This design was run with a modified .lib file in place of the original IHP SG13G2 PDK's. Gate delays, capacitances and power were changed (see the excerpt below), so these are not the results of the original IHP SG13G2. The PDK's .lef, .gds and wire RC files are unchanged.

$ cat config.mk
export PLATFORM = ihp-sg13g2
export DESIGN_NAME = aca_err_recovery
export DESIGN_NICKNAME = d
export VERILOG_FILES = /design/src/rtl/aca_err_recovery.sv
export SDC_FILE = /design/constraint.sdc
export NUM_CORES = 1
export LEC_CHECK = 0
export BUFFER_PORTS_ARGS = -buffer_cell sg13g2_buf_2
export CORE_MARGIN = 24
export CORE_UTILIZATION = 54
export DETAILED_ROUTE_END_ITERATION = 10
export LIB_FILES = /design/modified/sg13g2_stdcell_typ_1p20V_25C.lib
export PLACE_DENSITY = 0.82
export SETUP_SLACK_MARGIN = 0.3
export SYNTH_ARGS = -nofsm -noshare
export SYNTH_HDL_FRONTEND = slang
export SYNTH_SLANG_ARGS = --single-unit
$ cat constraint.sdc
create_clock -name clk -period 1.9 [get_ports clk]
set_clock_uncertainty 0.1 [all_clocks]
set_input_delay 0.38 -clock clk [delete_from_list [all_inputs] [get_ports clk]]
set_output_delay 0.38 -clock clk [all_outputs]
set_load 0.01 [all_outputs]
$ cat src/rtl/aca_err_recovery.sv
// ---------------------------------------------------------------------------
// aca_err_recovery
//
// Error detection and recovery stage placed after the 16-bit ACA-CSU
// approximate adder. Each accepted transaction is screened with the
// block-propagate windows whose carry the CSU selects speculatively.
// Unflagged transactions forward the approximate sum after one cycle.
// Flagged transactions are recomputed exactly with one BLK-wide ripple step
// per cycle. The result is then presented until the consumer takes it.
//
// Ports:
//   clk, rst_n      rising-edge clock, asynchronous active-low reset
//   in_valid/ready  upstream handshake (ready only while IDLE)
//   a, b            WIDTH-bit unsigned operands
//   approx_sum      WIDTH+1-bit approximate sum for a + b
//   out_valid/ready downstream handshake
//   sum             WIDTH+1-bit final sum (approximate or corrected)
//   err_flag        high when the presented sum went through correction
//   err_cnt         saturating count of corrected transactions
//                   (present only when ACA_ERR_CNT_EN is defined)
//
// Optional feature macro: ACA_ERR_CNT_EN
// ---------------------------------------------------------------------------
module aca_err_recovery #(
    parameter int WIDTH = 16,
    parameter int BLK   = 4
) (
    input  logic             clk,
    input  logic             rst_n,
    input  logic             in_valid,
    output logic             in_ready,
    input  logic [WIDTH-1:0] a,
    input  logic [WIDTH-1:0] b,
    input  logic [WIDTH:0]   approx_sum,
    output logic             out_valid,
    input  logic             out_ready,
    output logic [WIDTH:0]   sum,
    output logic             err_flag
`ifdef ACA_ERR_CNT_EN
   ,output logic [15:0]      err_cnt
`endif
);

    localparam int NBLK = WIDTH / BLK;
    localparam int IDXW = $clog2(NBLK);

    typedef enum logic [1:0] {
        IDLE = 2'd0,
        CORR = 2'd1,
        OUT  = 2'd2
    } state_t;

    state_t            state, state_nxt;
    logic [WIDTH-1:0]  a_p0, b_p0;
    logic [WIDTH:0]    sum_q;
    logic              err_q;
    logic [IDXW-1:0]   blk_idx;
    logic              carry;
    logic              accept;
    logic              flag;
    logic              last_blk;
    int                blk_base;
    logic [BLK:0]      blk_res;

    // Only the interior windows (blocks 1..NBLK-2) feed a speculated carry
    // in the CSU; the lowest block has no speculation and the top block's
    // propagate never selects a downstream carry.
    function automatic logic detect_err(input logic [WIDTH-1:0] x,
                                        input logic [WIDTH-1:0] y);
        logic [WIDTH-1:0] p;
        logic             f;
        p = x ^ y;
        f = 1'b0;
        for (int j = 1; j <= NBLK - 2; j++) begin
            f = f | (&p[j*BLK +: BLK]);
        end
        return f;
    endfunction

    function automatic logic [BLK:0] blk_add(input logic [BLK-1:0] x,
                                             input logic [BLK-1:0] y,
                                             input logic           ci);
        return {1'b0, x} + {1'b0, y} + {{BLK{1'b0}}, ci};
    endfunction

    assign accept   = in_valid && (state == IDLE);
    assign flag     = detect_err(a, b);
    assign last_blk = (blk_idx == IDXW'(NBLK - 1));
    assign blk_base = int'(blk_idx) * BLK;
    assign blk_res  = blk_add(a_p0[blk_base +: BLK], b_p0[blk_base +: BLK], carry);

    always_ff @(posedge clk or negedge rst_n) begin
        if (!rst_n) begin
            state <= IDLE;
        end else begin
            state <= state_nxt;
        end
    end

    always_comb begin
        state_nxt = state;
        in_ready  = 1'b0;
        out_valid = 1'b0;
        case (state)
            IDLE: begin
                in_ready = 1'b1;
                if (in_valid) begin
                    state_nxt = flag ? CORR : OUT;
                end
            end
            CORR: begin
                if (last_blk) begin
                    state_nxt = OUT;
                end
            end
            OUT: begin
                out_valid = 1'b1;
                if (out_ready) begin
                    state_nxt = IDLE;
                end
            end
            default: state_nxt = IDLE;
        endcase
    end

    // Stage p0: capture operands at accept, then ripple one block per cycle
    always_ff @(posedge clk or negedge rst_n) begin
        if (!rst_n) begin
            a_p0    <= '0;
            b_p0    <= '0;
            sum_q   <= '0;
            err_q   <= 1'b0;
            blk_idx <= '0;
            carry   <= 1'b0;
        end else if (accept) begin
            a_p0    <= a;
            b_p0    <= b;
            sum_q   <= approx_sum;
            err_q   <= 1'b0;
            blk_idx <= '0;
            carry   <= 1'b0;
        end else if (state == CORR) begin
            sum_q[blk_base +: BLK] <= blk_res[BLK-1:0];
            carry                  <= blk_res[BLK];
            blk_idx                <= blk_idx + 1'b1;
            if (last_blk) begin
                sum_q[WIDTH] <= blk_res[BLK];
                err_q        <= 1'b1;
            end
        end
    end

    assign sum      = sum_q;
    assign err_flag = err_q;

`ifdef ACA_ERR_CNT_EN
    logic [15:0] err_cnt_q;

    always_ff @(posedge clk or negedge rst_n) begin
        if (!rst_n) begin
            err_cnt_q <= '0;
        end else if ((state == OUT) && out_ready && err_q && (err_cnt_q != 16'hFFFF)) begin
            err_cnt_q <= err_cnt_q + 16'd1;
        end
    end

    assign err_cnt = err_cnt_q;
`endif

endmodule
$ cat ihp-sg13g2_excerpts/config.mk
# From ihp-sg13g2/config.mk (excerpt)
# A value set with ?= is a default, which the design's own settings replace.
export DONT_USE_CELLS += \
sg13g2_lgcp_1 \
sg13g2_sighold \
sg13g2_slgcp_1 \
sg13g2_dfrbp_2
export IO_PLACER_V ?= Metal2
export IO_PLACER_H ?= Metal3
export CORE_MARGIN ?= 17.5
export PLACE_DENSITY ?= 0.65
export MIN_ROUTING_LAYER    ?= Metal2
export MAX_ROUTING_LAYER    ?= Metal5
$ cat ihp-sg13g2_excerpts/tech.lef
# From ihp-sg13g2/lef/sg13g2_tech.lef (excerpt)
LAYER Metal1
  TYPE ROUTING ;
  DIRECTION HORIZONTAL ;
  PITCH 0.42 ;
  WIDTH 0.16 ;
END Metal1
LAYER Metal2
  TYPE ROUTING ;
  DIRECTION VERTICAL ;
  PITCH 0.48 ;
  WIDTH 0.20 ;
END Metal2
LAYER Metal3
  TYPE ROUTING ;
  DIRECTION HORIZONTAL ;
  PITCH 0.42 ;
  WIDTH 0.20 ;
END Metal3
LAYER Metal4
  TYPE ROUTING ;
  DIRECTION VERTICAL ;
  PITCH 0.48 ;
  WIDTH 0.20 ;
END Metal4
LAYER Metal5
  TYPE ROUTING ;
  DIRECTION HORIZONTAL ;
  PITCH 0.42 ;
  WIDTH 0.20 ;
END Metal5
# From ihp-sg13g2/lef/sg13g2_stdcell.lef (excerpt)
SITE CoreSite
  CLASS CORE ;
  SIZE 0.48 BY 3.78 ;
END CoreSite
$ cat ihp-sg13g2_excerpts/setRC.tcl
# From ihp-sg13g2/setRC.tcl (excerpt)
# kohm/um and pF/um, for estimates until the routed wires are extracted.
set_layer_rc -layer Metal2 -resistance 2.53519E-03 -capacitance 1.69121E-04
set_layer_rc -layer Metal3 -resistance 1.54329E-03 -capacitance 1.82832E-04
set_layer_rc -layer Metal4 -resistance 6.31424E-04 -capacitance 1.66454E-04
set_layer_rc -layer Metal5 -resistance 6.84051E-04 -capacitance 8.57431E-05
set_wire_rc -signal -resistance 2.07259E-03 -capacitance 1.73072E-04
set_wire_rc -clock -resistance 2.48603E-03 -capacitance 1.44812E-04
$ cat ihp-sg13g2_excerpts/modified/cells.lib
/* modified .lib (not the original values) */
/* Excerpt of the modified library that the flow read. Cells: for some kinds of gate, the type with
   the most total area after synthesis of the first run. It also covers part of the worst setup path
   after layout of the first run. Delay tables are given for some arcs of that path, cut to the rows
   and columns near its slews and loads. Where several tables fit an arc's edges, the slowest sets
   its delay; tables that set no delay on this path are left out. Further tables are examples, with
   their first few index points only. Other cells, attributes and tables are omitted. */
/* /design/modified/sg13g2_stdcell_typ_1p20V_25C.lib (modified) */
library (sg13g2_stdcell_typ_1p20V_25C) {
  delay_model : table_lookup;
  capacitive_load_unit (1,pf);
  leakage_power_unit : "1pW";
  time_unit : "1ns";
  voltage_unit : "1V";
  nom_voltage : 1.2;
  power_lut_template (POWER_7x7ds1) {
    variable_1 : input_transition_time;
    variable_2 : total_output_net_capacitance;
  }
  lu_table_template (TIMING_DELAY_7x7ds1) {
    variable_1 : input_net_transition;
    variable_2 : total_output_net_capacitance;
  }
  power_lut_template (passive_POWER_7x1ds1) {
    variable_1 : input_transition_time;
  }
  cell (sg13g2_a21oi_2) {
    area : 14.5152;
    pin (Y) {
      direction : "output";
      function : "!((A1*A2)+B1)";
      timing () {
        related_pin : "A2";
        timing_sense : negative_unate;
        timing_type : combinational;
        cell_fall (TIMING_DELAY_7x7ds1) {
          index_1 ("0.0966, 0.174");
          index_2 ("0.001, 0.0468");
          values ( \
            "0.0817536, 0.208621", \
            "0.103098, 0.24702" \
          );
        }
      }
    }
    pin (A1) {
      direction : "input";
      capacitance : 0.00517361;
    }
    pin (A2) {
      direction : "input";
      capacitance : 0.00541145;
    }
    pin (B1) {
      direction : "input";
      capacitance : 0.0050197;
    }
  }
  cell (sg13g2_a22oi_1) {
    area : 10.8486;
    cell_leakage_power : 127.756;
    pin (Y) {
      direction : "output";
      function : "!((A1*A2)+(B1*B2))";
    }
    pin (A1) {
      direction : "input";
      capacitance : 0.00276221;
    }
    pin (A2) {
      direction : "input";
      capacitance : 0.00275516;
    }
    pin (B1) {
      direction : "input";
      capacitance : 0.0027037;
    }
    pin (B2) {
      direction : "input";
      capacitance : 0.0026837;
    }
  }
  cell (sg13g2_and3_1) {
    area : 12.7008;
    cell_leakage_power : 134.929;
    pin (X) {
      direction : "output";
      function : "(A*B*C)";
      timing () {
        related_pin : "A";
        timing_sense : positive_unate;
        timing_type : combinational;
        cell_rise (TIMING_DELAY_7x7ds1) {
          index_1 ("0.0186, 0.0966, 0.174");
          index_2 ("0.001, 0.0234");
          values ( \
            "0.0925974, 0.170473", \
            "0.125351, 0.203753", \
            "0.149194, 0.229177" \
          );
        }
      }
    }
    pin (A) {
      direction : "input";
      capacitance : 0.00251036;
    }
    pin (B) {
      direction : "input";
      capacitance : 0.00248927;
    }
    pin (C) {
      direction : "input";
      capacitance : 0.00249726;
    }
  }
  cell (sg13g2_buf_1) {
    area : 7.2576;
    cell_leakage_power : 95.9758;
    pin (X) {
      direction : "output";
      function : "A";
    }
    pin (A) {
      direction : "input";
      capacitance : 0.00158437;
    }
  }
  cell (sg13g2_buf_2) {
    area : 9.072;
    pin (X) {
      direction : "output";
      function : "A";
      timing () {
        related_pin : "A";
        timing_sense : positive_unate;
        timing_type : combinational;
        cell_fall (TIMING_DELAY_7x7ds1) {
          index_1 ("0.0186, 0.0966");
          index_2 ("0.001, 0.0468");
          values ( \
            "0.0592163, 0.118891", \
            "0.0944088, 0.155345" \
          );
        }
      }
    }
    pin (A) {
      direction : "input";
      capacitance : 0.00183348;
    }
  }
  cell (sg13g2_dfrbpq_1) {
    area : 48.9888;
    cell_leakage_power : 474.78;
    pin (Q) {
      direction : "output";
      function : "IQ";
    }
    pin (CLK) {
      direction : "input";
      capacitance : 0.00216035;
      internal_power () {
        rise_power (passive_POWER_7x1ds1) {
          index_1 ("0.0186, 0.0966");
          values ( \
            "0.0180063, 0.0173766" \
          );
        }
      }
    }
    pin (D) {
      direction : "input";
      capacitance : 0.0011073;
    }
    pin (RESET_B) {
      direction : "input";
      capacitance : 0.00396759;
    }
    ff (IQ,IQN) {
      clear : "RESET_B'";
      clocked_on : "CLK";
      next_state : "D";
    }
  }
  cell (sg13g2_dfrbpq_2) {
    area : 50.8032;
    pin (Q) {
      direction : "output";
      function : "IQ";
      timing () {
        related_pin : "CLK";
        timing_sense : non_unate;
        timing_type : rising_edge;
        cell_fall (TIMING_DELAY_7x7ds1) {
          index_1 ("0.0186, 0.0966");
          index_2 ("0.001, 0.0468");
          values ( \
            "0.205159, 0.281878", \
            "0.251379, 0.328009" \
          );
        }
      }
    }
    pin (CLK) {
      direction : "input";
      capacitance : 0.00216767;
    }
    pin (D) {
      direction : "input";
      capacitance : 0.00111016;
    }
    pin (RESET_B) {
      direction : "input";
      capacitance : 0.00400196;
    }
    ff (IQ,IQN) {
      clear : "RESET_B'";
      clocked_on : "CLK";
      next_state : "D";
    }
  }
  cell (sg13g2_inv_1) {
    area : 5.4432;
    cell_leakage_power : 69.9336;
    pin (Y) {
      direction : "output";
      function : "!(A)";
      timing () {
        related_pin : "A";
        timing_sense : negative_unate;
        timing_type : combinational;
        cell_rise (TIMING_DELAY_7x7ds1) {
          index_1 ("0.0186, 0.0966");
          index_2 ("0.001, 0.0234, 0.039");
          values ( \
            "0.0197421, 0.081501, 0.123012", \
            "0.0382401, 0.122284, 0.165448" \
          );
        }
      }
    }
    pin (A) {
      direction : "input";
      capacitance : 0.00217926;
    }
  }
  cell (sg13g2_mux2_1) {
    area : 18.144;
    cell_leakage_power : 342.411;
    pin (X) {
      direction : "output";
      function : "(!S*A0)+(S*A1)";
      internal_power () {
        related_pin : "S";
        rise_power (POWER_7x7ds1) {
          index_1 ("0.0186, 0.0966, 0.174");
          index_2 ("0.001, 0.0234");
          values ( \
            "0.0126167, 0.0131457", \
            "0.0124897, 0.012992", \
            "0.0124464, 0.0128502" \
          );
        }
      }
    }
    pin (A0) {
      direction : "input";
      capacitance : 0.00289177;
    }
    pin (A1) {
      direction : "input";
      capacitance : 0.00299999;
    }
    pin (S) {
      direction : "input";
      capacitance : 0.00525232;
    }
  }
  cell (sg13g2_mux4_1) {
    area : 38.1024;
    pin (X) {
      direction : "output";
      function : "(A0*(!S0*!S1))+(A1*(S0*!S1))+(A2*(!S0*S1))+(A3*(S0*S1))";
      timing () {
        related_pin : "S0";
        timing_sense : negative_unate;
        timing_type : combinational;
        when : "(A2 * !A3 * S1)";
        cell_rise (TIMING_DELAY_7x7ds1) {
          index_1 ("0.0186, 0.0966, 0.174");
          index_2 ("0.001, 0.0234");
          values ( \
            "0.246091, 0.358963", \
            "0.298312, 0.411641", \
            "0.333532, 0.446282" \
          );
        }
      }
    }
    pin (A0) {
      direction : "input";
      capacitance : 0.0028937;
    }
    pin (A1) {
      direction : "input";
      capacitance : 0.00287013;
    }
    pin (A2) {
      direction : "input";
      capacitance : 0.00289229;
    }
    pin (A3) {
      direction : "input";
      capacitance : 0.00295652;
    }
    pin (S0) {
      direction : "input";
      capacitance : 0.00857873;
    }
    pin (S1) {
      direction : "input";
      capacitance : 0.00521877;
    }
  }
  cell (sg13g2_nand2_1) {
    area : 7.2576;
    cell_leakage_power : 110.494;
    pin (Y) {
      direction : "output";
      function : "!(A*B)";
      timing () {
        related_pin : "A";
        timing_sense : negative_unate;
        timing_type : combinational;
        cell_rise (TIMING_DELAY_7x7ds1) {
          index_1 ("0.0186, 0.0966");
          index_2 ("0.001, 0.0234, 0.039");
          values ( \
            "0.0249898, 0.0955463, 0.143106", \
            "0.0480762, 0.142464, 0.19172" \
          );
        }
      }
      internal_power () {
        related_pin : "B";
        rise_power (POWER_7x7ds1) {
          index_1 ("0.0186, 0.0966");
          index_2 ("0.001, 0.0234, 0.039");
          values ( \
            "0.00193733, 0.00208386, 0.00205935", \
            "0.00178582, 0.00194866, 0.00195382" \
          );
        }
      }
    }
    pin (A) {
      direction : "input";
      capacitance : 0.00219331;
    }
    pin (B) {
      direction : "input";
      capacitance : 0.00226337;
    }
  }
  cell (sg13g2_nor2_1) {
    area : 7.2576;
    cell_leakage_power : 113.605;
    pin (Y) {
      direction : "output";
      function : "!(A+B)";
      timing () {
        related_pin : "A";
        timing_sense : negative_unate;
        timing_type : combinational;
        cell_rise (TIMING_DELAY_7x7ds1) {
          index_1 ("0.0186, 0.0966");
          index_2 ("0.001, 0.0234, 0.039");
          values ( \
            "0.0461427, 0.190209, 0.288966", \
            "0.0721717, 0.224444, 0.323533" \
          );
        }
      }
    }
    pin (A) {
      direction : "input";
      capacitance : 0.00246295;
    }
    pin (B) {
      direction : "input";
      capacitance : 0.00236444;
    }
  }
  cell (sg13g2_o21ai_1) {
    area : 9.072;
    cell_leakage_power : 150.702;
    pin (Y) {
      direction : "output";
      function : "!((A1+A2)*B1)";
      timing () {
        related_pin : "A2";
        timing_sense : negative_unate;
        timing_type : combinational;
        cell_rise (TIMING_DELAY_7x7ds1) {
          index_1 ("0.0186, 0.0966, 0.174");
          index_2 ("0.001, 0.0234, 0.039");
          values ( \
            "0.0695957, 0.257473, 0.385246", \
            "0.104598, 0.29987, 0.428062", \
            "0.129165, 0.341286, 0.469999" \
          );
        }
      }
    }
    pin (A1) {
      direction : "input";
      capacitance : 0.00300068;
    }
    pin (A2) {
      direction : "input";
      capacitance : 0.00297313;
    }
    pin (B1) {
      direction : "input";
      capacitance : 0.00285657;
    }
  }
  cell (sg13g2_or3_1) {
    area : 12.7008;
    cell_leakage_power : 154.842;
    pin (X) {
      direction : "output";
      function : "(A+B+C)";
      timing () {
        related_pin : "A";
        timing_sense : positive_unate;
        timing_type : combinational;
        cell_fall (TIMING_DELAY_7x7ds1) {
          index_1 ("0.0186, 0.0966, 0.174");
          index_2 ("0.001, 0.0234");
          values ( \
            "0.148921, 0.232858", \
            "0.17917, 0.263281", \
            "0.200286, 0.285722" \
          );
        }
      }
    }
    pin (A) {
      direction : "input";
      capacitance : 0.0025164;
    }
    pin (B) {
      direction : "input";
      capacitance : 0.0024518;
    }
    pin (C) {
      direction : "input";
      capacitance : 0.00233099;
    }
  }
  cell (sg13g2_xnor2_1) {
    area : 14.5152;
    pin (Y) {
      direction : "output";
      function : "!(A^B)";
      timing () {
        related_pin : "A";
        timing_sense : positive_unate;
        timing_type : combinational;
        when : "B";
        cell_fall (TIMING_DELAY_7x7ds1) {
          index_1 ("0.0186, 0.0966, 0.174");
          index_2 ("0.001, 0.0234");
          values ( \
            "0.0953986, 0.225053", \
            "0.143024, 0.27295", \
            "0.174433, 0.305" \
          );
        }
      }
    }
    pin (A) {
      direction : "input";
      capacitance : 0.00449743;
    }
    pin (B) {
      direction : "input";
      capacitance : 0.00407065;
    }
  }
  cell (sg13g2_xor2_1) {
    area : 14.5152;
    cell_leakage_power : 264.288;
    pin (X) {
      direction : "output";
      function : "(A^B)";
    }
    pin (A) {
      direction : "input";
      capacitance : 0.00459622;
    }
    pin (B) {
      direction : "input";
      capacitance : 0.00410849;
    }
  }
}
The following results are with the modified .lib, not the original.
Word-level counts from Yosys, hierarchy flattened
Cells that the tools add are included.
{"block": "word_totals", "register_bits": 55, "input_bits": 53, "out_inout_bits": 20, "elab_cells": 49}
{"block": "op_classes", "add_sub_neg": 4, "n_eq_ne": 6, "n_shift": 4, "n_mux": 18, "bitwise": 2, "n_reduce_logical": 8}
{"operator": "$mux W17", "n": 2}
{"operator": "$neg A4 Y33", "n": 1}
{"operator": "$shift A4 B33 Y17 const A", "n": 1}
{"operator": "$shiftx A4 B33 Y17", "n": 1}
{"operator": "$shiftx A16 B5 Y4", "n": 2}
{"operator": "$bwmux W17", "n": 1}
{"operator": "$mux W2", "n": 6}
{"operator": "$xor A12 B12 Y12", "n": 1}
{"operator": "$mux W1", "n": 8}
{"operator": "$reduce_and A4 Y1", "n": 2}
{"operator": "$ne A2 B2 Y1 const B", "n": 3}
{"operator": "$pmux W2 S3", "n": 1}
{"operator": "$add A4 B4 Y5", "n": 1}
{"operator": "$add A5 B1 Y5", "n": 1}
{"operator": "$eq A2 B2 Y1 const B", "n": 2}
{"operator": "$reduce_bool A2 Y1", "n": 2}
{"operator": "$reduce_and A3 Y1", "n": 1}
{"operator": "$add A2 B1 Y2 const B", "n": 1}
{"operator": "$eq A2 B1 Y1 const B", "n": 1}
{"operator": "$logic_not A2 Y1", "n": 1}
{"operator": "$reduce_and A2 Y1", "n": 1}
{"operator": "$logic_and A1 B1 Y1", "n": 1}
{"operator": "$or A1 B1 Y1", "n": 1}

Longest topological paths before layout
Gate-level depths: netlist of the first run.
{"block": "logic_depth", "depth_word": 8, "depth_mapped": 8, "ltp_nobuf": 6}

Least setup slack after synthesis of the first run
Ideal clock, no wire load.
{"block": "synth_timing", "path_type": "reg2reg", "startpoint": "register blk_idx[0]", "endpoint": "register sum_q[7] (netlist: sum[7])", "setup_ps": 163, "t_arrival_ps": 1296, "t_required_ps": 1637, "slack_ps": 342, "path_stages_with_launch": 8, "n_path_buf": 1, "period_less_slack_ps": 1558, "path_cell_list": "dfrbpq_1 buf_16 mux4_1 a21oi_2 or3_1 a21o_1 xnor2_1 o21ai_1"}
{"block": "synth_via", "elab_chain_len": 7, "elab_cells_between_ends": 10, "classes_between": "add/sub: 3; shift: 4; mux: 3"}
{"item": "from (decl)", "line": "57", "text": "logic [IDXW-1:0] blk_idx;"}
{"item": "from (signal assigned)", "line": "145", "text": "blk_idx <= blk_idx + 1'b1;"}
{"item": "$shiftx A16 B5 Y4", "line": "90", "text": "assign blk_res = blk_add(a_p0[blk_base +: BLK], b_p0[blk_base +: BLK], carry);"}
{"item": "$add A4 B4 Y5", "line": "83", "text": "return {1'b0, x} + {1'b0, y} + {{BLK{1'b0}}, ci};"}
{"item": "$add A5 B1 Y5", "line": "83"}
{"item": "$shiftx A4 B33 Y17", "line": "143", "text": "sum_q[blk_base +: BLK] <= blk_res[BLK-1:0];"}
{"item": "$bwmux W17 (*)", "line": "143"}
{"item": "$mux W17 (*)", "line": "142", "text": "end else if (state == CORR) begin"}
{"item": "$mux W17 (*)", "line": "135", "text": "end else if (accept) begin"}
{"item": "to (signal assigned)", "line": "138", "text": "sum_q <= approx_sum;"}
{"item": "to (signal, indexed assignment)", "line": "143"}
{"item": "to (signal, indexed assignment)", "line": "147", "text": "sum_q[WIDTH] <= blk_res[BLK];"}
{"item": "to (decl)", "line": "55", "text": "logic [WIDTH:0] sum_q;"}
Every way passes the cells marked *; elsewhere a longest branch is shown, timed or not. The select of a mux whose other input is x is not followed.
A chain may end at the register's enable or synchronous reset.

Worst setup path in the final report of the first run
{"block": "layout_timing", "startpoint": "register blk_idx[0]", "endpoint": "register sum_q[15] (netlist: sum[15])"}
Same word-level chain as after synthesis.

Use of the excerpt's cells after synthesis of the first run
{"lib_cell": "dfrbpq_1", "n": 55, "total_area_um2": 2694.4}
{"lib_cell": "mux2_1", "n": 32, "total_area_um2": 580.6}
{"lib_cell": "mux4_1", "n": 8, "total_area_um2": 304.8}
{"lib_cell": "nand2_1", "n": 23, "total_area_um2": 166.9}
{"lib_cell": "a22oi_1", "n": 14, "total_area_um2": 151.9}
{"lib_cell": "o21ai_1", "n": 16, "total_area_um2": 145.2}
{"lib_cell": "xor2_1", "n": 8, "total_area_um2": 116.1}
{"lib_cell": "xnor2_1", "n": 7, "total_area_um2": 101.6}
{"lib_cell": "nor2_1", "n": 11, "total_area_um2": 79.8}
{"lib_cell": "buf_1", "n": 9, "total_area_um2": 65.3}
{"lib_cell": "and3_1", "n": 3, "total_area_um2": 38.1}
{"lib_cell": "inv_1", "n": 5, "total_area_um2": 27.2}
{"lib_cell": "a21oi_2", "n": 1, "total_area_um2": 14.5}
{"lib_cell": "or3_1", "n": 1, "total_area_um2": 12.7}
{"lib_cell": "buf_2", "n": 1, "total_area_um2": 9.1}
{"lib_cell": "other types (12)", "n": 34, "total_area_um2": 404.6}
{"lib_cell": "all cells", "n": 228, "total_area_um2": 4912.9}

Worst setup path after layout of the first run, arc by arc
Loads are pin plus wire capacitance. Wire resistance can move a delay away from a plain table lookup.
{"block": "layout_path_start", "path_type": "reg2reg", "launch_clock_arrival_ns": 0.2077}
{"lib_cell": "dfrbpq_2", "arc": "CLK->Q", "edges": "rise->fall", "wire_delay_in_ns": 0.0000, "input_transition_ns": 0.0403, "fanout": 6, "load_cap_pF": 0.0302, "arc_delay_ns": 0.2666}
{"lib_cell": "mux4_1", "arc": "S0->X", "edges": "fall->rise", "wire_delay_in_ns": 0.0003, "input_transition_ns": 0.0721, "fanout": 3, "load_cap_pF": 0.0137, "arc_delay_ns": 0.3462}
{"lib_cell": "a21oi_2", "arc": "A2->Y", "edges": "rise->fall", "wire_delay_in_ns": 0.0000, "input_transition_ns": 0.1052, "fanout": 2, "load_cap_pF": 0.0096, "arc_delay_ns": 0.1083}
{"lib_cell": "or3_1", "arc": "A->X", "edges": "fall->fall", "wire_delay_in_ns": 0.0001, "input_transition_ns": 0.0696, "fanout": 3, "load_cap_pF": 0.0109, "arc_delay_ns": 0.2058}
{"lib_cell": "a21o_1", "arc": "A2->X", "edges": "fall->fall", "wire_delay_in_ns": 0.0001, "input_transition_ns": 0.0636, "fanout": 2, "load_cap_pF": 0.0094, "arc_delay_ns": 0.1702}
{"lib_cell": "xnor2_1", "arc": "A->Y", "edges": "fall->fall", "wire_delay_in_ns": 0.0001, "input_transition_ns": 0.0537, "fanout": 2, "load_cap_pF": 0.0056, "arc_delay_ns": 0.1436}
{"lib_cell": "buf_2", "arc": "A->X", "edges": "fall->fall", "wire_delay_in_ns": 0.0001, "input_transition_ns": 0.0736, "fanout": 3, "load_cap_pF": 0.0148, "arc_delay_ns": 0.1023}
{"lib_cell": "o21ai_1", "arc": "A2->Y", "edges": "fall->rise", "wire_delay_in_ns": 0.0001, "input_transition_ns": 0.0350, "fanout": 1, "load_cap_pF": 0.0042, "arc_delay_ns": 0.1038}
{"block": "layout_capture", "t_arrival_ns": 1.6554, "t_required_ns": 1.8332, "slack_ns": 0.1778}

The following results are with the modified .lib, not the original.
==> results of run 1 <==
## where the power goes
part	internal [mW]	switching, mW
logic	1.18	0.748
registers	3.74	0.216
clock network	0.225	0.199
total	5.15	1.16
## registers in the layout (all words and copies together), names as in the netlist
name      flops
sum          17
a_p0         16
b_p0         16
blk_idx       2
state         2
carry         1
err_flag      1
## final timing paths
path,startpoint,end
max reg2reg,blk_idx[0],sum[15]
min in group asynchronous,rst_n,b_p0[15]
max,blk_idx[0],sum[15]
max in group asynchronous,rst_n,state[0]
min,approx_sum[12],sum[12]
min reg2reg,err_flag,err_flag
## critical path, cell delays in order (launching register included)
cell and delay, ns:
dfrbpq_2 0.27, mux4_1 0.35, a21oi_2 0.11, or3_1 0.21, a21o_1 0.17, xnor2_1 0.14, buf_2 0.10, o21ai_1 0.10
## metrics by stage
step | hold WS, ns | setup slack (ns) | std cells
after floorplan | 0.245 | 0.342 | 228
after global placement | 0.261 | 0.0833 | 313
after detailed placement | 0.268 | 0.0112 | 313
after CTS | 0.231 | 0.257 | 334
after global routing | 0.230 | 0.119 | 338
final | 0.244 | 0.178 | 338
## per-layer routing
layer	vias to the layer above	GRT usage [%]	part of all wire, %
Metal1	1086	-	-
Metal2	979	17.5	53
Metal3	64	10.8	43
Metal4	0	0.412	4.2
Metal5	-	0	0
## cell families (layout without fill, tap and decap cells)
| group | Yosys count | in the layout | share of synthesized area, % |
|---|---|---|---|
| AOI/OAI and AO/OA | 43 | 43 | 9.04 |
| xor gates and xnor gates | 15 | 15 | 4.43 |
| buffers and inverters | 18 | 128 | 3.95 |
| DFF | 55 | 55 | 54.8 |
| muxes | 40 | 40 | 18.0 |
| and+or+nand+nor | 57 | 57 | 9.71 |
## cell type report
cell class	instances	area (um2)
Multi-Input combinational cell	155	2050
Clock buffer	9	131
Clock inverter	1	5.44
Timing Repair Buffer	113	965
Fill cell	383	2740
Inverter	5	27.2
Sequential cell	55	2700
## what timing repair did
action / CTS / global route
endpoints found under the setup margin: 18 / 42
pin swaps: 11 / 12
gates resized for setup: 8 / 5
setup buffers: 11 / 4
cloned: 0 / 0
## layout by cell type, fill, tap and decap left out, types with 3 or more instances in the layout
cell type / n
nor2_1: 11
xor2_1: 8
o21ai_1: 16
mux4_1: 8
inv_1: 6
nand2b_1: 4
a21oi_1: 5
and3_1: 3
buf_4: 9
nor3_1: 3
nand2_1: 19
a21o_1: 5
xnor2_1: 7
nand2_2: 4
mux2_1: 32
buf_2: 80
a22oi_1: 14
buf_1: 33
nand3_1: 3
dfrbpq_1: 53
and2_1: 4
==> results.sh, run 1 <==
export IMPL_ys_flop_type="dfrbpq_1"
export IMPL_power_density_mw_per_mm2=1070
export IMPL_synth_most_common_cell="dfrbpq_1"
export IMPL_netlist_instances=228
export IMPL_syn_area_mm2=0.00491
export IMPL_htree_levels=3
export IMPL_grtUsageTotal_pct=6.96
export IMPL_place_gp_congestion=0.496
export IMPL_design_core_area_mm2=0.00862
export IMPL_cts_num_sinks=55
export IMPL_rr_worst_depth=7
export IMPL_peakVddDrop_mv=16.7
export IMPL_status="finished, final reports clean"
export IMPL_hold_viol=0
export IMPL_drt_wl_total_um=10300
export IMPL_synth_top_cells_by_count="dfrbpq_1, mux2_1, nand2_1"
export IMPL_path_max_fanout=6
export IMPL_ys_ff_latch=55
export IMPL_yosysTopAreaCellShare_pct=54.8
export IMPL_yosys_top_cells_area="dfrbpq_1, mux2_1, mux4_1"
export IMPL_fmax_mhz=581
export IMPL_dieHeight_um=143
export IMPL_path_clk_slew_ns=0.04
export IMPL_drv_slew=0
export IMPL_cts_made_buffers=9
export IMPL_cp_end_kind="flop"
export IMPL_critPathLaunchType="flop"
export IMPL_crit_type="flop to flop"
export IMPL_antenna_found_initial=0
export IMPL_fp_dieW_um=143
export IMPL_area_delta_synth_final_pct=19.6
export IMPL_min_path_cells=3
export IMPL_holdBufCountCts=0
export IMPL_io_pins=73
export IMPL_power_mw=6.31
export IMPL_yosys_warnings=1
export IMPL_portBuffers=72
export IMPL_synthesis_nets=281
export IMPL_synth_cell_type_count=27
export IMPL_max_cap_violations=0
export IMPL_vias_per_cell=6.30
export IMPL_wl_metal2_um=5460
export IMPL_setup_viol=0
export IMPL_synth_seq_area_share_pct=54.8
export IMPL_vias=2129
export IMPL_wl_per_cell_um=30.4
export IMPL_drc=0
export IMPL_std_cell_rows=24
export IMPL_clockRootBuffer="buf_4"
export IMPL_clock_path_buffers=2
export IMPL_yosysTopAreaCell="dfrbpq_1"
export IMPL_finalNetCount=392
export IMPL_ant_nets=0
export IMPL_tapCellCount=0
export IMPL_drv_fanout=0
export IMPL_fin_util_pct=68.2
export IMPL_worst_pin_slew_ns=0.285
export IMPL_setup_tns_ns=0
export IMPL_drive_gt1_share_pct=29.0
export IMPL_wl_metal3_um=4380
export IMPL_wl_metal4_um=427
export IMPL_layout_min_cycle_time_ns=1.72
export IMPL_crit_arrival_ns=1.66
export IMPL_synth_avg_cell_area_um2=21.5
export IMPL_grt_ovfl_total=0
export IMPL_rsz0062_at_grt="true"
export IMPL_hpwl_um=8140
export IMPL_cp_required_ns=1.83
export IMPL_p_leak_nw=186
export IMPL_rrSetupSlack_ns=0.18
export IMPL_final_area_mm2=0.00588
export IMPL_dpl_instance_area_mm2=0.00559
export IMPL_hold_path_class="primary input to flop"
export IMPL_fin_crit_sh_pct=90.6
export IMPL_cts_tree="done"
export IMPL_clock_latency_ns=0.21
export IMPL_grt_pass1_wl_um=15300
export IMPL_relSlewSlack_pct=88.6
export IMPL_n_antenna_cell=0
export IMPL_grt_max_degree=9
export IMPL_drtIter0Drc=104
export IMPL_die_area_mm2=0.0206
export IMPL_grt_pass1_vias=2254
export IMPL_initial_utilization_pct=57.0
export IMPL_first_pass_iters=4
(Power assumes the default switching activity.)
==> run 2: changes to the inputs <==
==> constraint.sdc (replaced) <==
create_clock -name clk -period 1.9 [get_ports clk]
set_clock_uncertainty 0.1 [all_clocks]
set_input_delay 0 -clock clk [delete_from_list [all_inputs] [get_ports clk]]
set_output_delay 0 -clock clk [all_outputs]
set_load 0.01 [all_outputs]
The following results are with the modified .lib, not the original.
==> results.sh, run 2 (synthesis results as in run 1) <==
export IMPL_hold_path_class="primary input to flop"
export IMPL_dp_slack_ns=0.0349
export IMPL_path_cells="mux4_1 > a21oi_2 > or3_1 > a21o_1 > xnor2_1 > buf_2 > o21ai_1"
export IMPL_std_cell_rows=24
export IMPL_cp_required_ns=1.84
export IMPL_finalNetCount=445
export IMPL_path_clk_slew_ns=0.04
export IMPL_crit_type="flop to flop"
export IMPL_clockRootBuffer="buf_4"
export IMPL_setup_ws_ns=0.181
export IMPL_ant_nets=0
export IMPL_drc=0
export IMPL_drv_slew=0
export IMPL_grtUsageTotal_pct=7.61
export IMPL_rsz0062_at_grt="true"
export IMPL_relSlewSlack_pct=87.2
export IMPL_grt_ovfl_total=0
export IMPL_cts_made_buffers=9
export IMPL_vias=2385
export IMPL_drtIter0Drc=168
export IMPL_critPathMaxStageDelay_ns=0.36
export IMPL_critPathBufInv=1
export IMPL_clock_latency_ns=0.21
export IMPL_fillCellCount=304
export IMPL_grt_pass1_wl_um=16700
export IMPL_tapCellCount=0
export IMPL_internal_power_mw=5.33
export IMPL_crit_arrival_ns=1.66
export IMPL_largest_reg_flops=17
export IMPL_setup_tns_ns=0
export IMPL_worst_pin_slew_ns=0.321
export IMPL_final_cell_mix="buf_2, dfrbpq_1, dlygate4sd3_1, buf_1, mux2_1"
export IMPL_dpl_instance_area_mm2=0.00557
export IMPL_grt_max_degree=9
export IMPL_swShare_pct=18.9
export IMPL_fp_dieW_um=143
export IMPL_peakVddDrop_mv=10.6
export IMPL_fmax_mhz=582
export IMPL_place_gp_congestion=0.499
export IMPL_grt_pass1_vias=2401
export IMPL_fin_crit_sh_pct=90.5
export IMPL_cpMaxStageDelayCell="mux4_1"
export IMPL_wl_per_cell_um=29.3
export IMPL_dieHeight_um=143
export IMPL_fin_util_pct=78.7
export IMPL_io_pins=73
export IMPL_p_comb_share_pct=33.3
export IMPL_portBuffers=72
export IMPL_max_cap_violations=0
export IMPL_drv_fanout=0
export IMPL_status="finished, final reports clean"
export IMPL_first_pass_iters=4
export IMPL_p_leak_nw=163
export IMPL_critPathLaunchType="flop"
export IMPL_sequentialPowerShare_pct=60.3
export IMPL_drive_gt1_share_pct=27.9
export IMPL_hold_viol=0
export IMPL_htree_levels=3
export IMPL_vias_per_cell=6.10
export IMPL_clock_path_buffers=2
export IMPL_cts_num_sinks=55
export IMPL_final_common_cell="buf_2"
export IMPL_power_mw=6.57
export IMPL_path_max_fanout=5
export IMPL_hpwl_um=8150
export IMPL_setup_viol=0
export IMPL_rrSetupSlack_ns=0.18
export IMPL_drt_wl_total_um=11500
export IMPL_final_area_mm2=0.00679
export IMPL_die_area_mm2=0.0206
export IMPL_antenna_found_initial=0
export IMPL_area_delta_synth_final_pct=38.2
export IMPL_path_delay_family="multiplexers"
export IMPL_layout_min_cycle_time_ns=1.72
export IMPL_pwr_share_clk_pct=6.3
export IMPL_n_antenna_cell=0
export IMPL_cts_tree="done"
export IMPL_power_density_mw_per_mm2=968
export IMPL_cp_end_kind="flop"
export IMPL_design_core_area_mm2=0.00862
export IMPL_initial_utilization_pct=57.0
export IMPL_p_sw_mw=1.24
==> run 2: cell count changes in the layout (fill, tap and decap cells not counted), sizes merged <==
cell         previous run  this run
dlygate4sd3             0        52
buf                   122       123
==> run 2: final cells by class <==
cell class | instances | area (um2) | share of cell area (%)
Timing Repair Buffer | 166 | 1840 | 27.0
Clock buffer | 9 | 131 | 1.92
Sequential cell | 55 | 2700 | 39.7
Inverter | 5 | 27.2 | 0.401
Multi-Input combinational cell | 155 | 2090 | 30.8
Clock inverter | 1 | 5.44 | 0.0802
==> run 2: power groups by stage <==
stage / Combinational [mW] / Sequential (mW) / Clock, mW
2_1_floorplan: 1.20 / 3.93 / 0
3_3_place_gp: 1.63 / 3.98 / 0
3_5_place_dp: 1.67 / 3.99 / 0
4_1_cts: 1.89 / 3.96 / 0.425
5_1_grt: 2.34 / 4.01 / 0.467
6_report: 2.19 / 3.96 / 0.417
==> run 2: worst paths after layout <==
path | cells after the start | endpoint | startpoint
min in group asynchronous | 2 | b_p0[3] | rst_n
max | 7 | sum[15] | blk_idx[0]
min | 4 | sum[14] | approx_sum[14]
max reg2reg | 7 | sum[15] | blk_idx[0]
min reg2reg | 1 | err_flag | err_flag
max in group asynchronous | 4 | state[0] | rst_n
==> run 2: through the flow <==
step | std cells | hold WS (ns)
final | 391 | 0.249
after detailed placement | 310 | 0.0838
after global placement | 310 | 0.0747
after CTS | 384 | 0.213
after floorplan | 228 | 0.0115
after global routing | 391 | 0.237
==> run 2: tightest hold or removal path, delay by kind of cell <==
kind	cells	cell delay (ns)
buffers and inverters	2	0.42
AOI/OAI and AO/OA	1	0.05
and+or+nand+nor	1	0.03
==> run 2: metal layers <==
metal	GRT usage [%]	vias to the layer above	wire length, um
Metal1	-	1193	-
Metal2	20.0	1054	6010
Metal3	10.8	136	4530
Metal4	0.802	2	921
Metal5	0	-	3
==> run 2: repair_timing <==
item                       in CTS  in global routing
setup buffers                  12                  7
setup endpoints to repair      18                 27
hold buffers                   52                  0
hold endpoints to repair       55                  0
pin swaps                       6                 10
gates resized for setup         3                 22
